==> src/rtl/div_arbiter_pkg.sv <==
// Shared types and defaults for the divider arbiter and the blocks that reuse the divider.
package div_arbiter_pkg;

  localparam int unsigned DEF_N_REQ   = 3;
  localparam int unsigned DEF_WIDTH   = 16;
  localparam int unsigned DEF_TIMEOUT = 64;
  localparam int unsigned DEF_TO_W    = 7;

  localparam logic [DEF_WIDTH-1:0] SAT_VALUE = '1;

  typedef enum logic [2:0] {
    ST_IDLE       = 3'd0,
    ST_ISSUE      = 3'd1,
    ST_WAIT_BUSY  = 3'd2,
    ST_WAIT_READY = 3'd3,
    ST_RESP       = 3'd4
  } arb_state_e;

  // Index width for N entries, never less than one bit.
  function automatic int unsigned ptr_width(input int unsigned n);
    return (n > 1) ? $clog2(n) : 1;
  endfunction

endpackage

==> src/rtl/div_arbiter_rr_picker.sv <==
// Combinational round-robin select: first pending bit at or above rr_ptr, with wrap.
module div_arbiter_rr_picker
  import div_arbiter_pkg::*;
#(
  parameter int unsigned N_REQ = DEF_N_REQ,
  parameter int unsigned PTR_W = ptr_width(N_REQ)
) (
  input  logic [N_REQ-1:0] pending_i,
  input  logic [PTR_W-1:0] rr_ptr_i,
  output logic [N_REQ-1:0] sel_oh_c_o,
  output logic [PTR_W-1:0] sel_idx_c_o,
  output logic             sel_vld_c_o
);

  always_comb begin
    int unsigned cand;
    sel_oh_c_o  = '0;
    sel_idx_c_o = '0;
    sel_vld_c_o = 1'b0;
    cand        = 0;
    for (int unsigned k = 0; k < N_REQ; k++) begin
      cand = 32'(rr_ptr_i) + k;
      if (cand >= N_REQ) begin
        cand = cand - N_REQ;
      end
      if (!sel_vld_c_o && pending_i[PTR_W'(cand)]) begin
        sel_oh_c_o[PTR_W'(cand)] = 1'b1;
        sel_idx_c_o              = PTR_W'(cand);
        sel_vld_c_o              = 1'b1;
      end
    end
  end

endmodule

==> src/rtl/div_arbiter.sv <==
// Shares one sequential divider among N_REQ requesters: round-robin grant,
// start/busy/ready sequencing, local divide-by-zero and a hang watchdog.
module div_arbiter
  import div_arbiter_pkg::*;
#(
  parameter int unsigned N_REQ   = DEF_N_REQ,
  parameter int unsigned WIDTH   = DEF_WIDTH,
  parameter int unsigned TIMEOUT = DEF_TIMEOUT,
  parameter int unsigned TO_W    = DEF_TO_W
) (
  input  logic                   clk,
  input  logic                   rst,
  input  logic [N_REQ-1:0]       req,
  input  logic [N_REQ*WIDTH-1:0] dividend_bus,
  input  logic [N_REQ*WIDTH-1:0] divisor_bus,
  output logic [N_REQ-1:0]       done,
  output logic [WIDTH-1:0]       result,
  output logic                   err,
  output logic [N_REQ-1:0]       gnt,
  output logic                   div_start,
  output logic [WIDTH-1:0]       div_dividend,
  output logic [WIDTH-1:0]       div_divisor,
  input  logic                   div_busy,
  input  logic                   div_ready,
  input  logic [WIDTH-1:0]       div_quotient
);

  localparam int unsigned      PTR_W    = ptr_width(N_REQ);
  localparam logic [WIDTH-1:0] SAT      = {WIDTH{1'b1}};
  localparam logic [TO_W-1:0]  TO_LAST  = TO_W'(TIMEOUT - 1);
  localparam logic [PTR_W-1:0] PTR_LAST = PTR_W'(N_REQ - 1);

  arb_state_e       state_q, state_d;
  logic [N_REQ-1:0] pending_q, pending_d;
  logic [N_REQ-1:0] gnt_q, gnt_d;
  logic [PTR_W-1:0] idx_q, idx_d;
  logic [PTR_W-1:0] rr_ptr_q, rr_ptr_d;
  logic [N_REQ-1:0] done_q, done_d;
  logic             err_q, err_d;
  logic [WIDTH-1:0] result_q, result_d;
  logic             start_q, start_d;
  logic [WIDTH-1:0] dvd_q, dvd_d;
  logic [WIDTH-1:0] dvs_q, dvs_d;
  logic [TO_W-1:0]  wdog_q, wdog_d;

  logic [N_REQ-1:0] sel_oh_c;
  logic [PTR_W-1:0] sel_idx_c;
  logic             sel_vld_c;
  logic [N_REQ-1:0] grant_clr_c;
  logic [WIDTH-1:0] op_a_c;
  logic [WIDTH-1:0] op_b_c;

  div_arbiter_rr_picker #(
    .N_REQ (N_REQ),
    .PTR_W (PTR_W)
  ) u_picker (
    .pending_i   (pending_q),
    .rr_ptr_i    (rr_ptr_q),
    .sel_oh_c_o  (sel_oh_c),
    .sel_idx_c_o (sel_idx_c),
    .sel_vld_c_o (sel_vld_c)
  );

  // Operand slice of the requester the picker selected.
  always_comb begin
    op_a_c = '0;
    op_b_c = '0;
    for (int unsigned i = 0; i < N_REQ; i++) begin
      if (sel_oh_c[i]) begin
        op_a_c = dividend_bus[i*WIDTH +: WIDTH];
        op_b_c = divisor_bus[i*WIDTH +: WIDTH];
      end
    end
  end

  // Next-state and registered-output logic. div_start is looked ahead from
  // IDLE so an uncontended start lands in the first ISSUE cycle.
  always_comb begin
    state_d     = state_q;
    gnt_d       = gnt_q;
    idx_d       = idx_q;
    rr_ptr_d    = rr_ptr_q;
    done_d      = '0;
    err_d       = err_q;
    result_d    = result_q;
    start_d     = 1'b0;
    dvd_d       = dvd_q;
    dvs_d       = dvs_q;
    wdog_d      = wdog_q;
    grant_clr_c = '0;

    case (state_q)
      ST_IDLE: begin
        if (sel_vld_c) begin
          gnt_d       = sel_oh_c;
          idx_d       = sel_idx_c;
          dvd_d       = op_a_c;
          dvs_d       = op_b_c;
          grant_clr_c = sel_oh_c;
          if (op_b_c == '0) begin
            state_d  = ST_RESP;
            done_d   = sel_oh_c;
            result_d = SAT;
            err_d    = 1'b1;
          end else begin
            state_d = ST_ISSUE;
            start_d = !div_busy;
          end
        end
      end

      ST_ISSUE: begin
        if (start_q) begin
          state_d = ST_WAIT_BUSY;
          wdog_d  = '0;
        end else if (!div_busy) begin
          start_d = 1'b1;
        end
      end

      ST_WAIT_BUSY: begin
        wdog_d = wdog_q + TO_W'(1);
        if (wdog_q == TO_LAST) begin
          state_d  = ST_RESP;
          done_d   = gnt_q;
          result_d = SAT;
          err_d    = 1'b1;
        end else if (div_busy) begin
          state_d = ST_WAIT_READY;
        end
      end

      ST_WAIT_READY: begin
        wdog_d = wdog_q + TO_W'(1);
        if (div_ready) begin
          state_d  = ST_RESP;
          done_d   = gnt_q;
          result_d = div_quotient;
          err_d    = 1'b0;
        end else if (wdog_q == TO_LAST) begin
          state_d  = ST_RESP;
          done_d   = gnt_q;
          result_d = SAT;
          err_d    = 1'b1;
        end
      end

      ST_RESP: begin
        state_d  = ST_IDLE;
        gnt_d    = '0;
        rr_ptr_d = (idx_q == PTR_LAST) ? '0 : idx_q + PTR_W'(1);
      end

      default: begin
        state_d = ST_IDLE;
      end
    endcase
  end

  // Duplicate requests from an already pending or granted requester are dropped.
  assign pending_d = (pending_q & ~grant_clr_c) | (req & ~pending_q & ~gnt_q);

  always_ff @(posedge clk or negedge rst) begin
    if (!rst) begin
      state_q   <= ST_IDLE;
      pending_q <= '0;
      gnt_q     <= '0;
      idx_q     <= '0;
      rr_ptr_q  <= '0;
      done_q    <= '0;
      err_q     <= 1'b0;
      result_q  <= '0;
      start_q   <= 1'b0;
      dvd_q     <= '0;
      dvs_q     <= '0;
      wdog_q    <= '0;
    end else begin
      state_q   <= state_d;
      pending_q <= pending_d;
      gnt_q     <= gnt_d;
      idx_q     <= idx_d;
      rr_ptr_q  <= rr_ptr_d;
      done_q    <= done_d;
      err_q     <= err_d;
      result_q  <= result_d;
      start_q   <= start_d;
      dvd_q     <= dvd_d;
      dvs_q     <= dvs_d;
      wdog_q    <= wdog_d;
    end
  end

  assign done         = done_q;
  assign result       = result_q;
  assign err          = err_q;
  assign gnt          = gnt_q;
  assign div_start    = start_q;
  assign div_dividend = dvd_q;
  assign div_divisor  = dvs_q;

endmodule

==> config.mk <==
export PLATFORM = asap7
export DESIGN_NAME = div_arbiter
export DESIGN_NICKNAME = d
export VERILOG_FILES = /design/src/rtl/div_arbiter_pkg.sv /design/src/rtl/div_arbiter_rr_picker.sv /design/src/rtl/div_arbiter.sv
export SDC_FILE = /design/constraint.sdc
export NUM_CORES = 1
export LEC_CHECK = 0
export ABC_AREA = 0
export BUFFER_PORTS_ARGS = -buffer_cell BUFx2_ASAP7_75t_R
export CORE_MARGIN = 2.5
export CORE_UTILIZATION = 50
export CORNER = TC
export DETAILED_ROUTE_END_ITERATION = 8
export PLACE_DENSITY = 0.87
export RECOVER_POWER = 100
export SYNTH_ARGS = -nofsm -noshare
export SYNTH_HDL_FRONTEND = slang
export SYNTH_SLANG_ARGS = --single-unit
==> constraint.sdc <==
# times in ps, capacitances in fF
create_clock -name clk -period 510 [get_ports clk]
set_input_delay 76.5 -clock clk [delete_from_list [all_inputs] [get_ports clk]]
set_output_delay 76.5 -clock clk [all_outputs]
set_load 0.5 [all_outputs]
-- Yosys cells after proc, flatten, opt, wreduce, memory -nomap -nowiden
Index checks and enable logic that the tools add are counted.
- flip-flop bits (word level): 73
- output and inout port bits: 56
- input bits: 119
- word-level logic and storage cells: 132
- bitwise gates (word level): 9
- reduce and logical (&&, ||, !) cells: 19
- magnitude comparators: 9
- equality and inequality tests: 11
- add/subtract/negate cells: 7
- muxes and demuxes: 65
- operator list (operator ; count):
    16-bit 2-to-1 mux ; 10
    3-bit 2-to-1 mux ; 17
    16-bit one-hot mux with 3 select lines ; 1
    1-bit 2-to-1 mux ; 17
    16-bit logical NOT ; 1
    2-bit 2-to-1 mux ; 7
    7-bit one-hot mux with 2 select lines ; 1
    3-bit one-hot mux with 4 select lines ; 1
    3-bit AND ; 3
    2-bit by 3-bit < comparator with 1-bit output, second input constant ; 3
    3-bit NOT ; 3
    3-bit OR ; 3
    3-bit one-hot mux with 3 select lines ; 1
    7-bit by 1-bit adder with 7-bit output, second input constant ; 1
    7-bit by 6-bit == test with 1-bit output, second input constant ; 1
    7-bit 2-to-1 mux ; 1
    1-bit binary-select mux with 2-bit select ; 3
    1-bit demux with 2-bit select ; 3
    3-bit by 2-bit == test with 1-bit output, second input constant ; 2
    2-bit by 1-bit >= comparator with 1-bit output, second input constant ; 3
    3-bit by 2-bit >= comparator with 1-bit output, second input constant ; 2
    2-bit != test, second input constant ; 3
    3-bit != test, second input constant ; 2
    3-bit one-hot mux with 2 select lines ; 1
    19 further kinds ; 30

-- Longest topological paths before layout
Gate-level depths: netlist of the first run.
- depth in word-level cells: 18
- mapped depth: 10
- gate-level depth less buffers: 8

-- By module
From an unflattened synthesis of the first run, not the netlist that was laid out.
- cells, all modules: 494
- area total of the unflattened synthesis: 64.648 µm²
- modules (own cells, without submodules) (module ; cells each ; area each (µm²) ; seq. area each (µm²) ; times used):
    div_arbiter ; 479 ; 63.190 ; 27.673 ; 1
    div_arbiter_rr_picker ; 15 ; 1.458 ; 0.000 ; 1

-- Worst setup path before layout of the first run
OpenSTA, ideal clock, no wires.
- path kind: register to register
- from: register rr_ptr_q[0]
- to: register result_q[10] (netlist: result[10])
- path slack: 126.7 ps
- stages on the path, launching flop included: 11
- data required time: 491.2 ps
- setup time: 18.8 ps
- arrival: 364.5 ps
- path buffers: 2
- clock period less this slack: 383.3 ps
- cell sequence: DFFASRHQNx1 > INVx2 > OR3x1 > OA211x2 > BUFx3 > AO222x2 > OR4x1 > NOR2x2 > AND3x4 > BUFx6f > OA22x2
- longest elaborated chain between the ends: 17
- ends and longest elaborated chain (item ; line ; source):
    start, declared ; div_arbiter.sv:37 ; logic [PTR_W-1:0] rr_ptr_q, rr_ptr_d;
    start signal, assigned ; div_arbiter.sv:182 ; rr_ptr_q <= rr_ptr_d;
    2-bit by 1-bit adder with 3-bit output, or another cell as far along ; div_arbiter_rr_picker.sv:22 ; cand = 32'(rr_ptr_i) + k;
    3-bit by 2-bit >= comparator with 1-bit output, or another cell as far along ; div_arbiter_rr_picker.sv:23 ; if (cand >= N_REQ) begin
    2-bit 2-to-1 mux, or another cell as far along ; div_arbiter_rr_picker.sv:23 ;
    2-bit by 3-bit < comparator with 1-bit output (not written as such), or another cell as far along ; div_arbiter_rr_picker.sv:27 ; sel_oh_c_o[PTR_W'(cand)] = 1'b1;
    1-bit logical AND (not written as such), or another cell as far along ; div_arbiter_rr_picker.sv:27 ;
    1-bit 2-to-1 mux (not written as such), or another cell as far along ; div_arbiter_rr_picker.sv:27 ;
    1-bit demux with 2-bit select, or another cell as far along ; div_arbiter_rr_picker.sv:27 ;
    3-bit OR (no source line) or 1-bit 2-to-1 mux (tied branches) ; - ;
    3-bit 2-to-1 mux or 1-bit logical NOT (tied branches) ; div_arbiter_rr_picker.sv:26 ; if (!sel_vld_c_o && pending_i[PTR_W'(cand)]) begin
    3-bit OR (no source line) or 1-bit logical AND (tied branches) ; - ;
    3-bit 2-to-1 mux ; div_arbiter_rr_picker.sv:26 ;
    16-bit 2-to-1 mux (3 in a row) ; div_arbiter.sv:69 ; if (sel_oh_c[i]) begin
    16-bit logical NOT ; div_arbiter.sv:100 ; if (op_b_c == '0) begin
    2-bit != test (no source line) ; - ;
    3-bit AND reduction (no source line) * ; - ;
    end signal, assigned ; div_arbiter.sv:185 ; result_q <= result_d;
    end, declared ; div_arbiter.sv:40 ; logic [WIDTH-1:0] result_q, result_d;
Mark *: on every way between the ends. The rest lies on a longest branch, timed or not. The select of a mux whose other input is x is not followed.
A chain may end at the register's enable or synchronous reset.

-- Worst setup path after layout of the first run
- from: register pending_q[2]
- to: register result_q[11] (netlist: result[11])
- longest elaborated chain between the ends: 15
- ends and longest elaborated chain (item ; line ; source):
    start, declared ; div_arbiter.sv:34 ; logic [N_REQ-1:0] pending_q, pending_d;
    start signal, assigned ; div_arbiter.sv:179 ; pending_q <= pending_d;
    1-bit binary-select mux with 2-bit select ; div_arbiter_rr_picker.sv:26 ;
    1-bit 2-to-1 mux (not written as such) ; div_arbiter_rr_picker.sv:26 ;
    1-bit 2-to-1 mux ; div_arbiter_rr_picker.sv:26 ;
    1-bit logical NOT ; div_arbiter_rr_picker.sv:26 ;
    1-bit logical AND ; div_arbiter_rr_picker.sv:26 ;
    1-bit 2-to-1 mux ; div_arbiter_rr_picker.sv:26 ;
    1-bit logical NOT ; div_arbiter_rr_picker.sv:26 ;
    1-bit logical AND ; div_arbiter_rr_picker.sv:26 ;
    3-bit 2-to-1 mux ; div_arbiter_rr_picker.sv:26 ;
    16-bit 2-to-1 mux (3 in a row) ; div_arbiter.sv:69 ;
    16-bit logical NOT ; div_arbiter.sv:100 ;
    2-bit != test (no source line) ; - ;
    3-bit AND reduction (no source line) * ; - ;
Marks and branches as above.

==> results of run 1 <==
state kept, by name, summed over array words and instances (netlist names), 3 cells and up:
name	cells
state_q	3
div_divisor	16
div_dividend	16
wdog_q	7
pending_q	3
done	3
result	16
gnt	3
cells by family (layout without fill, tap and decap cells):
logic type / Yosys count / in the layout
AO/OA/AOI/OAI: 122 / 122
buffers and inverters: 100 / 271
flip-flops: 73 / 73
other: 1 / 73
AND/OR/NAND/NOR: 96 / 96
report_power, final:
| part | leakage, nW | internal [W] | switching (W) |
|---|---|---|---|
| registers | 12.8 | 0.000282 | 0.0000581 |
| logic | 34.4 | 0.000319 | 0.000275 |
| clock network | 2.20 | 0.0000529 | 0.0000625 |
critical path, cell delays in order, from the launching register on:
cell and delay, ps:
DFFASRHQNx1 73, INVx1 26, AO21x1 25, AOI221x1 82
AO222x2 74, OR4x1 42, NOR2x1 28, AND3x4 45
OA22x2 29
metal layers:
layer	wire length, microns	global-route usage (%)
M7	0	0
M6	0	0
M2	480	14.4
M4	237	4.38
M5	227	6.67
M3	697	13.9
cell type report:
cell class | instances | area [sq um] | area share (%)
Sequential cell | 73 | 27.7 | 36.6
Multi-Input combinational cell | 218 | 24.4 | 32.3
Timing Repair Buffer | 177 | 12.9 | 17.1
Inverter | 78 | 3.46 | 4.57
Tie cell | 73 | 3.19 | 4.22
Tap cell | 76 | 2.22 | 2.93
Clock buffer | 11 | 1.33 | 1.76
Clock inverter | 5 | 0.437 | 0.579
worst max path at each step:
| stage | startpoint | endpoint | depth (start not counted) |
|---|---|---|---|
| detailed placement | pending_q[2] | err | 8 |
| global placement | pending_q[2] | err | 8 |
| finish | pending_q[2] | result[11] | 8 |
| global route | pending_q[2] | result[11] | 8 |
| floorplan | rr_ptr_q[0] | result[10] | 10 |
| CTS | pending_q[2] | result[11] | 8 |
cells in the mapped netlist:
cell          n
TIEHIx1       1
OA33x2        1
NAND3x1       1
BUFx3         1
AO21x1       20
AOI21x1       4
DFFASRHQNx1  73
NOR2x1        8
NOR2x2        2
BUFx2        19
OA22x2       16
INVx2         4
AOI221x1      1
AO222x2      32
OR3x1         6
INVx1        74
AND3x4        1
OR2x2        21
AOI22x1       1
OAI21x1       3
AND4x1        1
NAND2x1      36
OR4x1         6
BUFx6f        2
OA21x2       37
OA211x2       1
AND3x1        9
AND5x1        1
AND2x2        4
AO32x1        4
AO22x1        2
stage by stage:
| stage | instances | setup WS (ps) | power (W) | instance area (sq um) | util, % |
|---|---|---|---|---|---|
| floorplan | 464 | 127 | 0.000818 | 60.6 | - |
| global placement | 695 | 89.4 | 0.000932 | 73.9 | 67.8 |
| detailed placement | 695 | 79.9 | 0.000942 | 73.9 | 67.8 |
| CTS | 711 | 78.2 | 0.00106 | 75.7 | 69.4 |
| global route | 711 | 44.0 | 0.00109 | 75.6 | 69.3 |
| finish | 711 | 60.2 | 0.00105 | 75.6 | 69.3 |
layout by cell type, fill, tap and decap left out:
cell,netlist,routed
AND2x2,4,4
AND3x1,9,9
AND3x4,1,1
AND4x1,1,1
AND5x1,1,1
AO21x1,20,20
AO222x2,32,32
AO22x1,2,2
AO32x1,4,4
AOI21x1,4,4
AOI221x1,1,1
AOI22x1,1,1
BUFx10,0,2
BUFx2,19,177
BUFx4,0,9
DFFASRHQNx1,73,73
INVx1,74,75
INVx2,4,3
INVx3,0,2
INVx4,0,2
INVx6,0,1
NAND2x1,36,36
NAND3x1,1,1
NOR2x1,8,9
NOR2x2,2,1
OA211x2,1,1
OA21x2,37,37
OA22x2,16,16
OA33x2,1,1
OAI21x1,3,3
OR2x2,21,21
OR3x1,6,6
OR4x1,6,6
TIEHIx1,1,73
==> impl_results.md, run 1 <==
* Largest family of logic cells by synthesized area: compound AO/OA/AOI/OAI gates
* IO Port Bufs at 174
* Worst hold path class: input port to asynchronous set/reset pin
* GRT Util Overall at 7.87%
* Overflow after GRT at 0
* RR Startpoint: pending_q[2]
* Fin Hold WS at 8.85 ps
* PwrDens at 13,900 nW/um^2
* Top cell type's share of synthesized area at 48.2%
* Critical Path RT at 556 ps
* Final HPWL DP at 1350 microns
* Die ar. at 247 sq um
* Worst-Margin Slew at about 290 ps
* I/O pin total at 175
* Post-synthesis xor/xnor area fraction at 0%
* Clock-pin slew on the worst setup and hold paths at 24 ps
* P_leak at 49.4 nW
* Standard-cell rows at 38
* Worst-Skew Late Latency at 63 ps
* Starting density of the core at between 50% and 60%
* Reg-to-reg slack, setup at 60 ps
* Post-Syn Instances at between 300 and 400
* # diodes at 0
* Post-CTS resize count at 0
* Worst Path Arrival at 495 ps
* CTS root buffer: BUFx4
* Adder-cell share of the synthesized area at 0%
* DR vias at 4,878
* Max_cap viols at 0
* Shortest period the worst path allows at ~450 ps
* Synth cell types at 31
* R2r worst-path depth at 8
* Clock Path Buffers at 2
* Fillers at around 600
* Routed wire length at 1640 microns
* Average cell area after synthesis at roughly 0.15 sq um
* Simple-Gate Fraction of Synth Area at 15.4%
* Die Y-Extent at 15.7 microns
* Ratio of cells with drive above 1 in the final layout at 48.8%
* # nets final at approximately 750
* Core area at 109 sq um
* Final hold vios at 0
* Post-route ant nets at 0
* Num CTS Buffers at 9
* Drt wl/cell at 2.31 microns
* Total number of H-tree levels at 3
* Post-Route Setup TNS at 0 ps
* Slew HR at 9.19%
* Crit end category: flip-flop
* Ys Warns at 1
* CTS sink count at 73
* Fin crit share at 88.2%
* Die width at 15.7 microns
* CTS tree: built
* DR iter-0 viols at 166
* Reg2Reg Capture Point: result[11]
* Vias per inst at 6.86
* Proportion of synthesized chip area in sequential cells at 48.2%
* Area delta synth->final at 31.7%
* Fmax at 2220 MHz
* Setup Crit Path Kind: flip-flop to flip-flop
* Worst-path fanout max at 18
* Unrepaired setup endpoints after global routing: no
* First-pass GRT wire length at approximately 2400 microns
* Max Slew Vio Count at 0
* CTS Hold Bufs at 0
* Post-CTS setup buffers at 0
* Number of global-route vias before repair at 4,590
* Critical path launch point type: flip-flop
* Netlist Area Pre-Place at 57.4 sq um
* GPL Wtd Cong at 0.599
* Drt drc at 0
* Peak VDD IR at ~6.4 mV
* Final Skew at 3.81 ps
* Outcome: finished clean
* Final setup violation count at 0
* Leading area contributor after synthesis: DFFASRHQNx1
* Top post-synthesis cells by area: DFFASRHQNx1, AO222x2, OA21x2, INVx1, NAND2x1
* Drt first pass iters at 4
* Largest net degree at the start of global routing at 64
* Yosys reg bits at 73
* Compound-Gate Fraction of Synth Area at 27.2%
Power figures use the tool's default switching activity.
==> inputs of run 2 (changes only) <==
- CORE_ASPECT_RATIO: unset -> 1.2
==> impl_results.md, run 2 (synthesized netlist as in run 1, its figures left out) <==
* IO Port Bufs at 174
* Logic pwr share at 56.7%
* Final setup violation count at 0
* Area delta synth->final at 32.4%
* Clock-pin slew on the worst setup and hold paths at 23 ps
* Critical Path RT at 557 ps
* Clock Power Share at 11.1%
* Routed wire length at between 1500 and 2000 microns
* Setup Crit Path Kind: flip-flop to flip-flop
* Worst-Skew Late Latency at 64 ps
* CP max stage delay at 73 ps
* RR Startpoint: pending_q[2]
* Vias per inst at 6.79
* Reg2Reg Capture Point: err
* GPL Wtd Cong at ~0.56
* DR vias at 4,888
* Die Y-Extent at about 17 microns
* Final HPWL DP at 1340 microns
* First-pass GRT wire length at 2410 microns
* Reg-to-reg slack, setup at 61 ps
* Number of global-route vias before repair at 4,579
* # diodes at 0
* Drt first pass iters at 4
* Worst Path Arrival at 496 ps
* Drt drc at 0
* CP max stage cell: DFFASRHQNx1
* GRT Util Overall at 7.70%
* Worst-Margin Slew at approximately 240 ps
* Max Slew Vio Count at 0
* Overflow after GRT at 0
* Critical path launch point type: flip-flop
* P_int at 0.000663 W
* Post-Route Setup TNS at 0 ps
* CTS root buffer: BUFx4
* Worst-path fanout max at 25
* Sequential power share at between 30 and 40%
* Post-CTS resize count at 0
* CTS sink count at 73
* Most frequent cells in the layout: BUFx2, INVx1, DFFASRHQNx1, TIEHIx1, OA21x2
* Starting density of the core at 52.1%
* Post-CTS setup buffers at 0
* Fmax at 2230 MHz
* Most common cell after layout, fill and taps aside: BUFx2
* Core area at 110 sq um
* Outcome: finished clean
* Sw power at 0.000394 W
* M4 routed WL at 206 microns
* Critical path capture point: err
* Shortest period the worst path allows at 449 ps
* Die width at about 15 microns
* Sw Ratio at 37.3%
* Max_cap viols at 0
* Peak VDD IR at 6.34 mV
* Wl on M2 at 474 microns
* Standard-cell rows at 42
* Die ar. at ~250 sq um
* Unrepaired setup endpoints after global routing: no
* P_leak at between 40 and 50 nW
* Drt wl/cell at between 2 and 2.5 microns
* Post-route ant nets at 0
* Routed wl M3 at 728 microns
* R2r worst-path depth at 9
* Setup WS post-layout at 60.6 ps
* PwrDens at 13,900 nW/um^2
* I/O pin total at 175
* Largest net degree at the start of global routing at 55
* CP startpoint: pending_q[2]
* Pre-CTS WS at 83.9 ps
* # nets final at 750
* Crit end category: flip-flop
* Slew HR at between 20% and 30%
* Worst hold path class: input port to flip-flop
* Final hold vios at 0
* Fin crit share at around 88%
* Ratio of cells with drive above 1 in the final layout at approximately 49%
* Crit path cell chain: INVx1 -> AO21x1 -> AOI221x1 -> BUFx6f -> AO222x2 -> OR4x1 -> NOR2x1 -> AND3x4 -> OA33x2
* DR iter-0 viols at 81
* Clock Path Buffers at 2
* Final Skew at 4.49 ps
* CTS tree: built
* Num CTS Buffers at 9
* CTS Hold Bufs at 0
* Total number of H-tree levels at 3
-- run 2: cell count changes in the layout (fill, tap and decap cells not counted), sizes merged --
cell and delta:
INV -2, BUF +3
-- run 2: metrics by stage --
step	cells	hold WS, ps	total power [W]	instance area (sq um)	util (%)
after floorplan	464	55.3	0.000818	60.6	-
after global placement	704	59.2	0.000935	74.3	67.4
after detailed placement	704	60.4	0.000945	74.3	67.4
after CTS	720	19.8	0.00106	76.1	69.1
after global routing	720	17.7	0.00110	76.0	69.0
final	720	21.1	0.00106	76.0	69.0
-- run 2: critical path, delay by kind of cell (launching register included) --
kind | cells | cell delay [ps]
buffers and inverters | 2 | 73
flip-flops | 1 | 73
AND/OR/NAND/NOR | 3 | 117
AO/OA/AOI/OAI | 4 | 158
-- run 2: worst min-delay path by stage --
stage	start	slack [ps]	to	cells after the start
5_1_grt	div_busy	18	div_start	2
6_report	div_busy	21	div_start	2
3_5_place_dp	wdog_q[2]	60	wdog_q[2]	1
2_1_floorplan	rst	55	div_dividend[0]	0
3_3_place_gp	wdog_q[2]	59	wdog_q[2]	1
4_1_cts	div_busy	20	div_start	2
-- run 2: per-layer routing --
metal / vias up / global-route usage [%] / part of all wire (%)
M3: 448 / 14.4 / 44
M5: 0 / 6.67 / 14
M4: 165 / 3.21 / 13
M7: - / 0 / 0
M2: 2507 / 13.9 / 29
M1: 1768 / - / -
M6: 0 / 0 / 0
-- run 2: final cells by class --
cell class / instances / area (sq um)
multi-input cells: 218 / 24.4
repair buffers: 178 / 13.0
fillers: 567 / 34.2
flip-flops and latches: 73 / 27.7
well taps: 84 / 2.45
clock buffers: 13 / 1.55
inverters: 78 / 3.46
tie cells: 73 / 3.19
clock inverters: 3 / 0.262
-- run 2: power by group through the flow --
stage               Sequential, W  Clock (W)  Combinational [W]
CTS                      0.000340   0.000119           0.000603
global route             0.000345   0.000124           0.000630
global placement         0.000344          0           0.000591
floorplan                0.000332          0           0.000486
detailed placement       0.000345          0           0.000600
finish                   0.000340   0.000117           0.000600
==> inputs of run 3 (changes only) <==
- BUFFER_PORTS_ARGS: -buffer_cell BUFx2_ASAP7_75t_R -> unset
- DONT_BUFFER_PORTS: unset -> 1
- PLACE_DENSITY: 0.87 -> 0.74
==> impl_results.md, run 3 (synthesized netlist as in run 1, its figures left out) <==
* I/O pin total at ~180
* # diodes at 0
* Crit path cell chain: INVx1 -> AO21x1 -> AOI221x1 -> AO222x2 -> OR4x1 -> NOR2x1 -> AND3x4 -> OA33x2
* Setup WS post-layout at 63.5 ps
* Most common cell after layout, fill and taps aside: INVx1
* Area delta synth->final at 10.2%
* Placed inst area at around 61 sq um
* Overflow after GRT at 0
* Shortest period the worst path allows at 447 ps
* Outcome: finished with violations
* Dpl cells at around 530
* CTS sink count at 73
* Drt drc at 0
* Number of global-route vias before repair at around 3,800
* Core area at 110 sq um
* DR vias at 4,061
* Worst hold path class: input port to flip-flop
* Worst-Margin Slew at 380 ps
* Critical path launch point type: flip-flop
* Ratio of cells with drive above 1 in the final layout at 29.8%
* DR iter-0 viols at 104
* Total number of H-tree levels at 3
* Post-Route Setup TNS at 0 ps
* Max Slew Vio Count at 74
* Failing checks: max-slew violations
* PwrDens at 15,300 nW/um^2
* GRT Util Overall at roughly 7.2%
* Worst hold stages at 2
* Post-route ant nets at 0
* Final HPWL DP at 1240 microns
* Final Skew at 3.92 ps
* Fin Hold WS at 15.7 ps
* P_leak at 37.3 nW
* CP max stage cell: AOI221x1
* Fmax at 2240 MHz
* Unrepaired setup endpoints after global routing: no
* Die width at about 15 microns
* Most frequent cells in the layout: INVx1, DFFASRHQNx1, TIEHIx1, OA21x2, NAND2x1
* IO Port Bufs at 0
* CTS tree: built
* Final hold vios at 0
* CTS root buffer: BUFx4
* Drt first pass iters at 4
* Clock-pin slew on the worst setup and hold paths at about 22 ps
* # nets final at 577
* Final setup violation count at 0
* Largest net degree at the start of global routing at between 70 and 80
* Max_cap viols at 0
* CP max stage delay at approximately 80 ps
* Clock Path Buffers at 2
* Vias per inst at about 7.4
* Worst-path fanout max at 18
* Pre-CTS WS at about 77 ps
* First-pass GRT wire length at 2210 microns
* Routed wire length at roughly 1600 microns
* Die Y-Extent at 16.7 microns
* Crit end category: flip-flop
* R2r worst-path depth at 8
* Worst-Skew Late Latency at 63 ps
* Worst Path Arrival at between 400 and 500 ps
* Non-Filler Instances at 547
* Drt wl/cell at 2.85 microns
* Peak VDD IR at approximately 6.4 mV
* GPL Wtd Cong at 0.530
* Die ar. at between 200 and 250 sq um
* Setup Crit Path Kind: flip-flop to flip-flop
* Design Area, Final at approximately 63 sq um
* Starting density of the core at between 50% and 60%
* Standard-cell rows at 42
* Fin crit share at ~88%
* Critical Path RT at 558 ps
* Slew HR at -18.7%
* Num CTS Buffers at 9
run 3: worst max-delay path, delay by kind of cell, from the launching register on:
family	cells	cell delay [ps]
simple gates	3	117
buf+inv	1	26
flops	1	71
compound gates	4	211
run 3: final timing paths:
path                                         to  slack (ps)          from
worst max register to register              err          63  pending_q[2]
worst min-delay path               pending_q[1]          16        req[1]
worst max-delay path                        err          63  pending_q[2]
worst min register to register        wdog_q[2]          60     wdog_q[2]
max in group asynchronous       div_dividend[6]         353           rst
min in group asynchronous            result[10]          63           rst
run 3: routing by layer:
metal  part of all wire [%]  routed length (microns)  track usage (%)
M7                        0                        0                0
M6                        0                        0                0
M5                       12                      195             5.92
M4                       18                      281             5.52
M3                       40                      630             11.7
M2                       29                      453             13.2
run 3: cell type report:
cell class | count | area (sq um)
inverters | 78 | 3.46
fillers | 582 | 47.0
repair buffers | 5 | 0.365
multi-input cells | 218 | 24.4
clock inverters | 1 | 0.0875
flip-flops and latches | 73 | 27.7
clock buffers | 15 | 1.62
tie cells | 73 | 3.19
well taps | 84 | 2.45
run 3: through the flow:
step | power [W] | util, %
CTS | 0.000978 | 57.5
global placement | 0.000855 | 55.8
global route | 0.00101 | 57.4
finish | 0.000970 | 57.4
floorplan | 0.000818 | -
detailed placement | 0.000862 | 55.8
run 3: power breakdown:
group | leakage, nW | total (W) | internal (W) | switching, W
Clock | 2.06 | 0.000113 | 0.0000565 | 0.0000563
Combinational | 22.4 | 0.000517 | 0.000262 | 0.000255
Sequential | 12.8 | 0.000340 | 0.000282 | 0.0000580
Total | 37.3 | 0.000970 | 0.000601 | 0.000369
run 3: timing repair:
| action | 4_1_cts | 5_1_grt |
|---|---|---|
| hold buffers | 1 | 1 |
| endpoints found under the hold margin | 73 | 1 |
| setup buffers | 0 | 0 |
